**config.mk**
```make
export PLATFORM = ihp-sg13g2
export DESIGN_NAME = sync_fifo_mon_flat
export DESIGN_NICKNAME = d
export VERILOG_FILES = /design/src/rtl/sync_fifo_mon_if.sv /design/src/rtl/sync_fifo_mon.sv /design/src/flat_wrapper.sv
export SDC_FILE = /design/constraint.sdc
export NUM_CORES = 1
export LEC_CHECK = 0
export ABC_AREA = 1
export BUFFER_PORTS_ARGS = -buffer_cell sg13g2_buf_2
export CAP_MARGIN = 20
export CORE_MARGIN = 35
export CORE_UTILIZATION = 50
export CTS_BUF_LIST = sg13g2_buf_4
export DETAILED_ROUTE_END_ITERATION = 16
export PLACE_DENSITY = 0.79
export SYNTH_ARGS = -nofsm -noshare
export SYNTH_HDL_FRONTEND = slang
export SYNTH_SLANG_ARGS = --single-unit
```
**constraint.sdc**
```tcl
create_clock -name clk -period 1.7 [get_ports clk]
set_input_delay 0.085 -clock clk [delete_from_list [all_inputs] [get_ports clk]]
set_output_delay 0.085 -clock clk [all_outputs]
set_load 0.02 [all_outputs]
```
**src/rtl/sync_fifo_mon_if.sv**
```systemverilog
// sync_fifo_mon_if: data handshake bundle for sync_fifo_mon.
// master drives wdata/winc/rinc; slave returns rdata/wfull/rempty.
interface sync_fifo_mon_if #(
  parameter int DATA_WIDTH = 8
);
  logic [DATA_WIDTH-1:0] wdata;
  logic                  winc;
  logic                  wfull;
  logic                  rinc;
  logic [DATA_WIDTH-1:0] rdata;
  logic                  rempty;

  modport master (
    output wdata, winc, rinc,
    input  rdata, wfull, rempty
  );

  modport slave (
    input  wdata, winc, rinc,
    output rdata, wfull, rempty
  );
endinterface

```
**src/rtl/sync_fifo_mon.sv**
```systemverilog
// sync_fifo_mon: single-clock FIFO with occupancy, thresholds,
// sticky over/underflow flags and a high-watermark tracker.
// Ports: clk, rst_n (async low); fif (wdata/winc/rinc/rdata/
// wfull/rempty); almost_full/almost_empty, count, overflow,
// underflow, err_clr, wm_clr, watermark.
module sync_fifo_mon #(
  parameter int DATA_WIDTH    = 8,
  parameter int ADDR_WIDTH    = 4,
  parameter int AFULL_THRESH  = 12,
  parameter int AEMPTY_THRESH = 2
) (
  input  logic                  clk,
  input  logic                  rst_n,
  sync_fifo_mon_if.slave        fif,
  output logic                  almost_full,
  output logic                  almost_empty,
  output logic [ADDR_WIDTH:0]   count,
  output logic                  overflow,
  output logic                  underflow,
  input  logic                  err_clr,
  input  logic                  wm_clr,
  output logic [ADDR_WIDTH:0]   watermark
);

  localparam int PW    = ADDR_WIDTH + 1;
  localparam int DEPTH = 1 << ADDR_WIDTH;

  logic [DATA_WIDTH-1:0] mem [DEPTH];
  logic [PW-1:0]         wbin;
  logic [PW-1:0]         rbin;
  logic [PW-1:0]         nxt;
  logic [DATA_WIDTH-1:0] rdata_q;
  logic                  full;
  logic                  empty;
  logic                  wr_ok;
  logic                  rd_ok;

  // Extra pointer bit makes the modular difference span 0..DEPTH.
  assign count = wbin - rbin;
  assign full  = (count == PW'(DEPTH));
  assign empty = (count == '0);

  assign almost_full  = (count >= PW'(AFULL_THRESH));
  assign almost_empty = (count <= PW'(AEMPTY_THRESH));

  assign wr_ok = fif.winc && !full;
  assign rd_ok = fif.rinc && !empty;

  assign fif.wfull  = full;
  assign fif.rempty = empty;
  assign fif.rdata  = rdata_q;

  always_comb begin
    nxt = count;
    unique case (1'b1)
      wr_ok && !rd_ok: nxt = count + PW'(1);
      rd_ok && !wr_ok: nxt = count - PW'(1);
      default:         nxt = count;
    endcase
  end

  always_ff @(posedge clk) begin
    if (wr_ok)
      mem[wbin[ADDR_WIDTH-1:0]] <= fif.wdata;
  end

  always_ff @(posedge clk or negedge rst_n) begin
    if (!rst_n) begin
      wbin      <= '0;
      rbin      <= '0;
      rdata_q   <= '0;
      overflow  <= 1'b0;
      underflow <= 1'b0;
      watermark <= '0;
    end else begin
      if (wr_ok)
        wbin <= wbin + PW'(1);
      if (rd_ok) begin
        rbin    <= rbin + PW'(1);
        rdata_q <= mem[rbin[ADDR_WIDTH-1:0]];
      end
      // A fresh error outranks a clear in the same cycle.
      if (fif.winc && full)
        overflow <= 1'b1;
      else if (err_clr)
        overflow <= 1'b0;
      if (fif.rinc && empty)
        underflow <= 1'b1;
      else if (err_clr)
        underflow <= 1'b0;
      // Clearing restarts tracking from the post-edge occupancy.
      if (wm_clr)
        watermark <= nxt;
      else if (nxt > watermark)
        watermark <= nxt;
    end
  end

endmodule

```
**src/flat_wrapper.sv**
```systemverilog
// flat-port wrapper written by rule: the top's interface ports become plain ports
module sync_fifo_mon_flat 
#(
  parameter int DATA_WIDTH    = 8,
  parameter int ADDR_WIDTH    = 4,
  parameter int AFULL_THRESH  = 12,
  parameter int AEMPTY_THRESH = 2
)
  (clk, rst_n, almost_full, almost_empty, count, overflow, underflow, err_clr, wm_clr, watermark, fif_wdata, fif_winc, fif_rinc, fif_rdata, fif_wfull, fif_rempty);
  sync_fifo_mon_if #(.DATA_WIDTH(DATA_WIDTH)) fif_i ();
  input  logic clk;
  input  logic rst_n;
  output logic almost_full;
  output logic almost_empty;
  output logic [ADDR_WIDTH:0] count;
  output logic overflow;
  output logic underflow;
  input  logic err_clr;
  input  logic wm_clr;
  output logic [ADDR_WIDTH:0] watermark;
  input wire logic [$bits(fif_i.wdata)-1:0] fif_wdata;
  input wire logic [$bits(fif_i.winc)-1:0] fif_winc;
  input wire logic [$bits(fif_i.rinc)-1:0] fif_rinc;
  output wire logic [$bits(fif_i.rdata)-1:0] fif_rdata;
  output wire logic [$bits(fif_i.wfull)-1:0] fif_wfull;
  output wire logic [$bits(fif_i.rempty)-1:0] fif_rempty;
  assign fif_i.wdata = fif_wdata;
  assign fif_i.winc = fif_winc;
  assign fif_i.rinc = fif_rinc;
  assign fif_rdata = fif_i.rdata;
  assign fif_wfull = fif_i.wfull;
  assign fif_rempty = fif_i.rempty;
  sync_fifo_mon #(.DATA_WIDTH(DATA_WIDTH), .ADDR_WIDTH(ADDR_WIDTH), .AFULL_THRESH(AFULL_THRESH), .AEMPTY_THRESH(AEMPTY_THRESH)) u_core (.clk(clk), .rst_n(rst_n), .fif(fif_i), .almost_full(almost_full), .almost_empty(almost_empty), .count(count), .overflow(overflow), .underflow(underflow), .err_clr(err_clr), .wm_clr(wm_clr), .watermark(watermark));
endmodule
```
# ---- Word level (Yosys, flattened, before mapping)
# Memory sizes are Yosys's and may differ from the RTL's. A register that Yosys moved wholly into a read port is not among the register bits.
# Cells that the tools add are included.
dict set report totals {
  memories 1
  wordCells 38
  input_bits 14
  reg_bits 17
  ramBits 128
}
dict set report classes {
  n_reduce_logical 15
  order_cmp 3
  eq_ne 1
  n_addsub 5
  muxes 8
}
# name depth width rd rd_ports_with_merged_regs write_ports line
set memory_table {}
lappend memory_table {u_core.mem 16 8 1 1 1 sync_fifo_mon.sv:28} ;# logic [DATA_WIDTH-1:0] mem [DEPTH];
# operator count
set ops {}
lappend ops {{5-bit by 1-bit adder with 5-bit output, second input constant} 3}
lappend ops {{5-bit two-way mux} 2}
lappend ops {{5-bit case mux with 2 select lines} 1}
lappend ops {{1-bit logical AND} 6}
lappend ops {{2-bit nonzero test} 3}
lappend ops {{5-bit equality test, second input constant} 1}
lappend ops {{5-bit by 4-bit greater-or-equal comparator with 1-bit output, second input constant} 1}
lappend ops {{5-bit > comparator} 1}
lappend ops {{5-bit by 2-bit less-or-equal comparator with 1-bit output, second input constant} 1}
lappend ops {{1-bit logical NOT} 5}
lappend ops {{5-bit logical NOT} 1}
lappend ops {{1-bit two-way mux} 5}
lappend ops {{5-bit by 1-bit subtractor with 5-bit output, second input constant} 1}
lappend ops {{5-bit subtractor} 1}

# ---- Depth between registers and ports, before layout
# Gate-level depths: netlist of the first run.
dict set report logic_depth {
  ltp_word 10
  mapped_depth 24
  depth_no_buf 22
}

# ---- Worst setup path after synthesis of the first run
# Ideal clock, no wire load.
dict set report synth_path {
  path_type {register to register}
  from {register u_core.rbin[2]}
  to {register u_core.watermark[3]}
  period_less_slack_ns 1.860
  stages_incl_launch_ff 21
  t_required_ns 1.582
  n_path_buf 2
  setup_time_ns 0.118
  slack_ns -0.160
  arrival_time_ns 1.742
  cell_sequence {dfrbpq_1 > buf_16 > inv_8 > nand2_1 > nand2_1 > xnor2_1 > nand3_1 > nor2_2 > nand2_2 > nand2_2 > buf_8 > nand3_1 > nand2_1 > nand2_2 > xnor2_1 > nor2_2 > nor2_2 > nand2_2 > nand2_2 > nand2_1 > nand2_2}
}
dict set report synth_between {
  elab_chain_len 9
  word_cells_on_any_way 18
}
# item line
set synth_rtl {}
lappend synth_rtl {{from (decl)} sync_fifo_mon.sv:30} ;# logic [PW-1:0] rbin;
lappend synth_rtl {{from (signal assigned)} sync_fifo_mon.sv:79} ;# rbin <= rbin + PW'(1);
lappend synth_rtl {{5-bit subtractor (*)} sync_fifo_mon.sv:39} ;# assign count = wbin - rbin;
lappend synth_rtl {{branches (longest 5 deep; another with 5-bit by 1-bit subtractor with 5-bit output)} -}
lappend synth_rtl {{5-bit case mux with 2 select lines (*)} sync_fifo_mon.sv:55} ;# unique case (1'b1)
lappend synth_rtl {{5-bit > comparator or 5-bit two-way mux (tied branches)} sync_fifo_mon.sv:94} ;# else if (nxt > watermark)
lappend synth_rtl {{2-bit nonzero test (no source line) or 5-bit two-way mux (tied branches)} -}
lappend synth_rtl {{to (signal assigned)} sync_fifo_mon.sv:93} ;# watermark <= nxt;
lappend synth_rtl {{to (signal assigned)} sync_fifo_mon.sv:95} ;# watermark <= nxt;
lappend synth_rtl {{to (decl)} sync_fifo_mon.sv:22} ;# output logic [ADDR_WIDTH:0] watermark
# Every way passes the cells marked *. The select of a mux whose other input is x is not followed.
# A chain may end at the register's enable or synchronous reset.

# ---- Worst setup path in the final report of the first run
dict set report layout_path {
  from {register u_core.wbin[0]}
  to {register u_core.watermark[3]}
}
dict set report layout_between {
  elab_chain_len 9
  word_cells_on_any_way 18
}
# item line
set layout_rtl {}
lappend layout_rtl {{from (decl)} sync_fifo_mon.sv:29} ;# logic [PW-1:0] wbin;
lappend layout_rtl {{from (signal assigned)} sync_fifo_mon.sv:77} ;# wbin <= wbin + PW'(1);
lappend layout_rtl {{5-bit subtractor (*)} sync_fifo_mon.sv:39}
lappend layout_rtl {{branches (longest 5 deep; another with 5-bit by 1-bit subtractor with 5-bit output)} -}
lappend layout_rtl {{5-bit case mux with 2 select lines (*)} sync_fifo_mon.sv:55}
lappend layout_rtl {{5-bit > comparator or 5-bit two-way mux (tied branches)} sync_fifo_mon.sv:94}
lappend layout_rtl {{2-bit nonzero test (no source line) or 5-bit two-way mux (tied branches)} -}
# Marked as above.

==> flow_summary.yaml, run 1 <==
outcome:
  status: "finished, violations left"
  violations: "fanout limit, setup timing"
flow_run:
  maxCapViolations: 0
global_routing:
  antenna_found_initial: 0
  grt_pass1_wl_mm: 43.35
  grt_max_degree: 17
  overflow: 0
  first_global_vias: 6798
  grt.total_usage_pct: 6.709
placement:
  hpwl_mm: 20.81
  gp_congestion: 0.5036
  numPortBuffers: 37
  dpl_cell_area_sq_um: 15610
setup_path:
  ff2ff_path_depth: 22
  critPathArrivalTime_ns: 2.22
  startpoint_type: "register"
  r2r-start: "u_core.wbin[0]$_DFFE_PN0P_"
  endpoint_kind: "register"
  required_ns: 1.98
  r2r_end: "u_core.watermark[3]$_DFFE_PN0P_"
  rrSetupSlack_ns: -0.24
  setup.worst_path.class: "register to register"
  critPathMaxFanout: 6
logic_synthesis:
  synth_comb_area_leader: "simple AND/OR/NAND/NOR gates"
  synthMuxAreaShare_pct: 0
  ys_types: 27
  syn_area_sq_um: 13530
  avgSynthCellArea_sq_um: 15.96
  yosysWarnings: 1
  synth_xor_area_share_pct: 1.502
  synth-compound-area-share_pct: 14.07
  ys_seq_area_share_pct: 55.40
  ys_ff_latch: 153
  synth-simple-area-share_pct: 23.88
  synthCells: 848
hold_path:
  min_path_type: "input port to register"
  min_from: "fif_wdata[5]"
  whs_path_depth: 3
  holdPathEnd: "u_core.mem[9][5]$_DFFE_PP_"
sta:
  fin_tns_setup_ns: -2.497
  slew_headroom_pct: 88.74
  fin_worst_skew_ns: 0.01895
  setup_viol: 72
  hold_violations: 0
  worst_slack_ns: -0.2375
  period_share_pct: 114.0
  rsz0062_at_grt: "yes"
  slew_viol_final: 0
  fmax_mhz: 516.1
  drv_fanout: 1
  tightest_slew_ns: 0.2823
  period_minus_slack_ns: 1.937
finish:
  layout_common_cells: "nand2_1, dfrbpq_1, o21ai_1"
  drive_above_1_share_pct: 18.58
  antenna_cells: 0
  fin_nets: 1203
  final_common_cell: "nand2_1"
  syn2layout_area_growth_pct: 26.54
  stdcell_area_sq_um: 17120
routing:
  post_drt_via_cell_ratio: 5.762
  drc: 0
  final_antenna_net_count: 0
  post_drt_wl_per_cell_um: 23.66
  vias: 6886
  drt_first_pass_iters: 4
  drt_wl_total_mm: 28.27
  drtIter0Drc: 419
clocking:
  cts_tree: "built"
  clock_path_buffers: 3
  root_buffer: "buf_4"
  cts_sinks: 153
  cts_made_buffers: 49
  clk_pin_slew_ns: 0.04
  insertion_delay_ns: 0.41
  htree_levels: 5
floorplanning:
  die_w_um: 234.5
  die_h_um: 234.5
  start_util_pct: 51.91
  num_rows: 42
  tapCellCount: 0
  core_sq_um: 26060
  io_pins: 38
  die_area_sq_um: 54990
power:
  p_per_area_nw_per_um2: 938.5
  peakVddDrop_mv: 27.44
  p_leak_nw: 663.1
kinds of logic after synthesis:
kind of cell / after synthesis
compound gates: 200
other cells: 1
flops: 153
buf+inv: 85
simple gates: 395
xor+xnor: 14
where the power goes:
group	internal (mW)	total [mW]	switching, mW
logic	2.59	6.30	3.71
registers	7.18	7.76	0.573
clock network	1.07	2.02	0.950
total	10.8	16.1	5.23
flip-flops by register name, indices dropped and copies added (netlist names):
register and count:
u_core.mem 128, u_core.fif.rdata 8, u_core.rbin 5, u_core.watermark 5, u_core.wbin 5, u_core.overflow 1, u_core.underflow 1
routing by layer:
metal / vias to the layer above / routed length (um) / global-route usage (%)
Metal1: 3517 / - / -
Metal2: 3154 / 14010 / 16.29
Metal3: 212 / 12630 / 10.96
Metal4: 3 / 1597 / 0.1244
Metal5: - / 36 / 0
metrics by stage:
stage / std cells / hold slack [ns] / setup slack, ns / util [%] / power (mW)
floorplan: 975 / 0.1820 / -0.1228 / - / 11.50
global placement: 1108 / 0.2740 / -0.08322 / 59.91 / 13.34
detailed placement: 1108 / 0.2780 / -0.1742 / 59.91 / 13.52
CTS: 1189 / 0.02756 / -0.1358 / 64.19 / 15.77
global route: 1195 / -0.003410 / -0.3615 / 65.69 / 17.05
finish: 1195 / 0.03287 / -0.2375 / 65.69 / 16.07
cells in the mapped netlist (all sizes together):
cell	n	share of area [%]
tiehi	1	0.054
inv	34	1.6
a21o	8	0.75
xnor2	13	1.4
dfrbpq	153	55
and2	1	0.067
a221oi	7	0.75
o21ai	145	9.7
nand2	216	12
nand3	89	6.0
a22oi	6	0.48
nor3	8	0.59
nor2b	2	0.13
nand2b	57	3.8
buf	51	3.5
nor2	22	1.3
a21oi	34	2.4
xor2	1	0.11
critical path, stage by stage (launching register included):
cell      delay [ns]
dfrbpq_2        0.21
inv_8           0.03
nand2_2         0.05
a21oi_2         0.10
nand2_2         0.08
nand3_1         0.07
nand2_1         0.08
nand2_1         0.06
nand2_2         0.06
buf_2           0.09
nand2_2         0.04
nand2_2         0.07
nand2_1         0.07
nand3_1         0.11
nand2_1         0.09
nand2_2         0.06
xnor2_1         0.17
nor2_2          0.07
nor2_2          0.06
nand2_2         0.10
nand2_2         0.09
nand2_2         0.06
nand2_2         0.03
layout make-up:
class                      count  area [sq um]
sequential                   153          7503
clock buffer                  49         711.2
clock inverter                 8         43.55
inverter                      34         221.4
timing repair buffer         214          2214
fill                        1286          8941
multi-input combinational    609          5499
tie                          128         929.0
how the worst max path moves through the flow:
| stage | to | slack (ns) | from |
|---|---|---|---|
| 6_report | u_core.watermark[3]$_DFFE_PN0P_ | -0.24 | u_core.wbin[0]$_DFFE_PN0P_ |
| 5_1_grt | u_core.watermark[3]$_DFFE_PN0P_ | -0.36 | u_core.wbin[2]$_DFFE_PN0P_ |
| 4_1_cts | u_core.watermark[0]$_DFFE_PN0P_ | -0.14 | u_core.wbin[0]$_DFFE_PN0P_ |
| 3_5_place_dp | u_core.watermark[2]$_DFFE_PN0P_ | -0.17 | u_core.wbin[1]$_DFFE_PN0P_ |
| 3_3_place_gp | u_core.watermark[3]$_DFFE_PN0P_ | -0.08 | u_core.wbin[0]$_DFFE_PN0P_ |
| 2_1_floorplan | u_core.watermark[3]$_DFFE_PN0P_ | -0.12 | u_core.wbin[0]$_DFFE_PN0P_ |
repair_timing:
action | CTS | global route
setup buffers | 13 | 13
gates resized for setup | 20 | 71
hold buffers | 11 | 0
pin swaps | 9 | 6
endpoints found under the setup margin | 131 | 149
endpoints found under the hold margin | 20 | 0
No activity file was read; power rests on OpenSTA's default activity.
==> run 2, diff against run 1 <==
--- a/config.mk
+++ b/config.mk
@@ -6,8 +6,9 @@
 export NUM_CORES = 1
 export LEC_CHECK = 0
 export ABC_AREA = 1
-export BUFFER_PORTS_ARGS = -buffer_cell sg13g2_buf_2
+export BUFFER_PORTS_ARGS = -buffer_cell sg13g2_buf_4
 export CAP_MARGIN = 20
+export CORE_ASPECT_RATIO = 0.6
 export CORE_MARGIN = 35
 export CORE_UTILIZATION = 50
 export CTS_BUF_LIST = sg13g2_buf_4
==> run 2 against run 1 <==
  * The run still ends with fanout limit, setup timing unresolved
  * Final area barely moved
  * Non-clock buffer count fell by 3
  * Die area rose by 1.4%
  * First-iteration DRC count fell by 16%
  * Sequential cell count did not move
  * Via count fell by 2.8%
  * Critical path depth fell by 5
  * Critical endpoint is now u_core.watermark[1]$_DFFE_PN0P_
  * Largest power group unchanged
==> flow_summary.yaml, run 2 (synthesis gave the netlist of run 1 again) <==
sta:
  fin_tns_setup_ns: -10.22
  hold_violations: 0
  rsz0062_at_grt: "yes"
  period_minus_slack_ns: 2.019
  tightest_slew_ns: 0.2644
  fin_worst_skew_ns: 0.01751
  drv_fanout: 1
  fmax_mhz: 495.2
  hold_ws_ns: 0.01543
  slew_viol_final: 0
  worst_slack_ns: -0.3195
  slew_headroom_pct: 89.46
  period_share_pct: 118.8
  setup_viol: 122
routing:
  route.metal4.wl_um: 724
  final_antenna_net_count: 0
  drt_first_pass_iters: 5
  post_drt_via_cell_ratio: 5.615
  wl_metal2_mm: 14.14
  vias: 6693
  drt_wl_total_mm: 30.37
  post_drt_wl_per_cell_um: 25.48
  drtIter0Drc: 351
  drc: 0
  wl_metal3_mm: 15.19
finish:
  fin_nets: 1200
  multi_input_area_sq_um: 5485
  drive_above_1_share_pct: 17.53
  syn2layout_area_growth_pct: 26.65
  fill_cells: 1246
  fin_cells: 1192
  layout_common_cells: "nand2_1, dfrbpq_1, o21ai_1"
  seq_area_sq_um: 7503
  final_core_util_pct: 66.77
  antenna_cells: 0
  largest_reg_flops: 128
  final_common_cell: "nand2_1"
power:
  p_per_area_nw_per_um2: 968.7
  finalPower_mw: 16.60
  p_leak_nw: 640.5
  peakVddDrop_mv: 26.70
floorplanning:
  num_rows: 32
  io_pins: 38
  die_area_sq_um: 55740
  die_w_um: 282.4
  die_h_um: 197.4
  tapCellCount: 0
  core_sq_um: 25660
  start_util_pct: 52.72
flow_run:
  maxCapViolations: 0
global_routing:
  antenna_found_initial: 0
  grt_max_degree: 17
  grt_pass1_wl_mm: 45.86
  grt.total_usage_pct: 6.979
  overflow: 0
  first_global_vias: 6908
clocking:
  cts_sinks: 153
  clk_pin_slew_ns: 0.04
  htree_levels: 5
  clock_path_buffers: 3
  cts_made_buffers: 49
  insertion_delay_ns: 0.39
  root_buffer: "buf_4"
  cts_tree: "built"
outcome:
  status: "finished, violations left"
  violations: "fanout limit, setup timing"
setup_path:
  critPathMaxFanout: 6
  startpoint_type: "register"
  worst_path_largest_cell_delay_ns: 0.20
  critPathArrivalTime_ns: 2.27
  setup.worst_path.class: "register to register"
  crit_path_frequent_cell: "nand3_1"
  crit_chain: "inv_4 -> nand2_2 -> a21oi_2 -> xnor2_1 -> nand3_1 -> nor2_2 -> nand2_2 -> nand2_2 -> nand3_1 -> buf_2 -> nand3_1 -> nand3_1 -> nand3_1 -> nand3_1 -> nand2_2 -> nand3_1 -> nand2_2"
  required_ns: 1.95
  endpoint_kind: "register"
  critical-path-slowest-cell: "dfrbpq_2"
hold_path:
  min_path_type: "input port to register"
placement:
  numPortBuffers: 37
  hpwl_mm: 23.43
  dp.cells: 1112
  gp_congestion: 0.4965
## run 2: cell count changes in the layout (fill, tap and decap cells not counted), moves of 2 or more
cell / delta
a21oi_1: -2
a21oi_2: +2
buf_1: +3
buf_2: -34
buf_4: +37
buf_8: -10
inv_1: +3
inv_2: -4
nand2_1: +5
nand2_2: -5
nor2_1: -2
nor2_2: +2
nor3_1: +2
nor3_2: -2
## run 2: per-layer routing
| layer | track usage [%] | share of wire (%) |
|---|---|---|
| Metal3 | 13.07 | 50 |
| Metal2 | 14.67 | 47 |
| Metal4 | 0 | 2.4 |
| Metal5 | 0.2382 | 1.0 |
## run 2: per-stage QoR
| step | setup WS, ns | area, sq um |
|---|---|---|
| global route | -0.4577 | 17140 |
| detailed placement | -0.2086 | 15920 |
| CTS | -0.2129 | 17050 |
| floorplan | -0.1228 | 14470 |
| finish | -0.3195 | 17140 |
| global placement | -0.1053 | 15920 |
## run 2: worst max-delay path, delay by kind of cell (launching register included)
kind	cells	cell delay (ns)
DFF	1	0.20
xor gates and xnor gates	1	0.13
and+or+nand+nor	13	1.30
buffers and inverters	2	0.15
AOI/OAI and AO/OA	1	0.12
## run 2: path summary, 6_finish.rpt
check	startpoint	to	slack [ns]	depth (start not counted)
max	u_core.wbin[1]$_DFFE_PN0P_	u_core.watermark[1]$_DFFE_PN0P_	-0.32	17
min	fif_wdata[6]	u_core.mem[8][6]$_DFFE_PP_	0.02	3
max reg2reg	u_core.wbin[1]$_DFFE_PN0P_	u_core.watermark[1]$_DFFE_PN0P_	-0.32	17
min reg2reg	u_core.mem[4][5]$_DFFE_PP_	u_core.mem[4][5]$_DFFE_PP_	0.29	2
max in group asynchronous	rst_n	u_core.rbin[1]$_DFFE_PN0P_	1.13	3
min in group asynchronous	rst_n	u_core.wbin[4]$_DFFE_PN0P_	0.27	2
## run 2: power breakdown
| group | internal [mW] | switching [mW] | total [mW] |
|---|---|---|---|
| clock | 1.07 | 0.937 | 2.00 |
| combinational | 2.83 | 3.96 | 6.79 |
| sequential | 7.18 | 0.619 | 7.80 |
| total | 11.1 | 5.52 | 16.6 |
## run 2: final cells by class
| class | count | share of cell area [%] |
|---|---|---|
| clock buffer | 49 | 4.151 |
| clock inverter | 8 | 0.2541 |
| inverter | 34 | 1.281 |
| multi-input combinational | 609 | 32.01 |
| sequential | 153 | 43.78 |
| tie | 128 | 5.421 |
| timing repair buffer | 211 | 13.10 |
## run 2: repair_timing
action | in CTS | in global routing
hold endpoints to repair | 23 | 0
hold buffers | 12 | 0
setup buffers | 15 | 4
pin swaps | 6 | 15
resized for setup | 19 | 29
endpoints found under the setup margin | 139 | 151
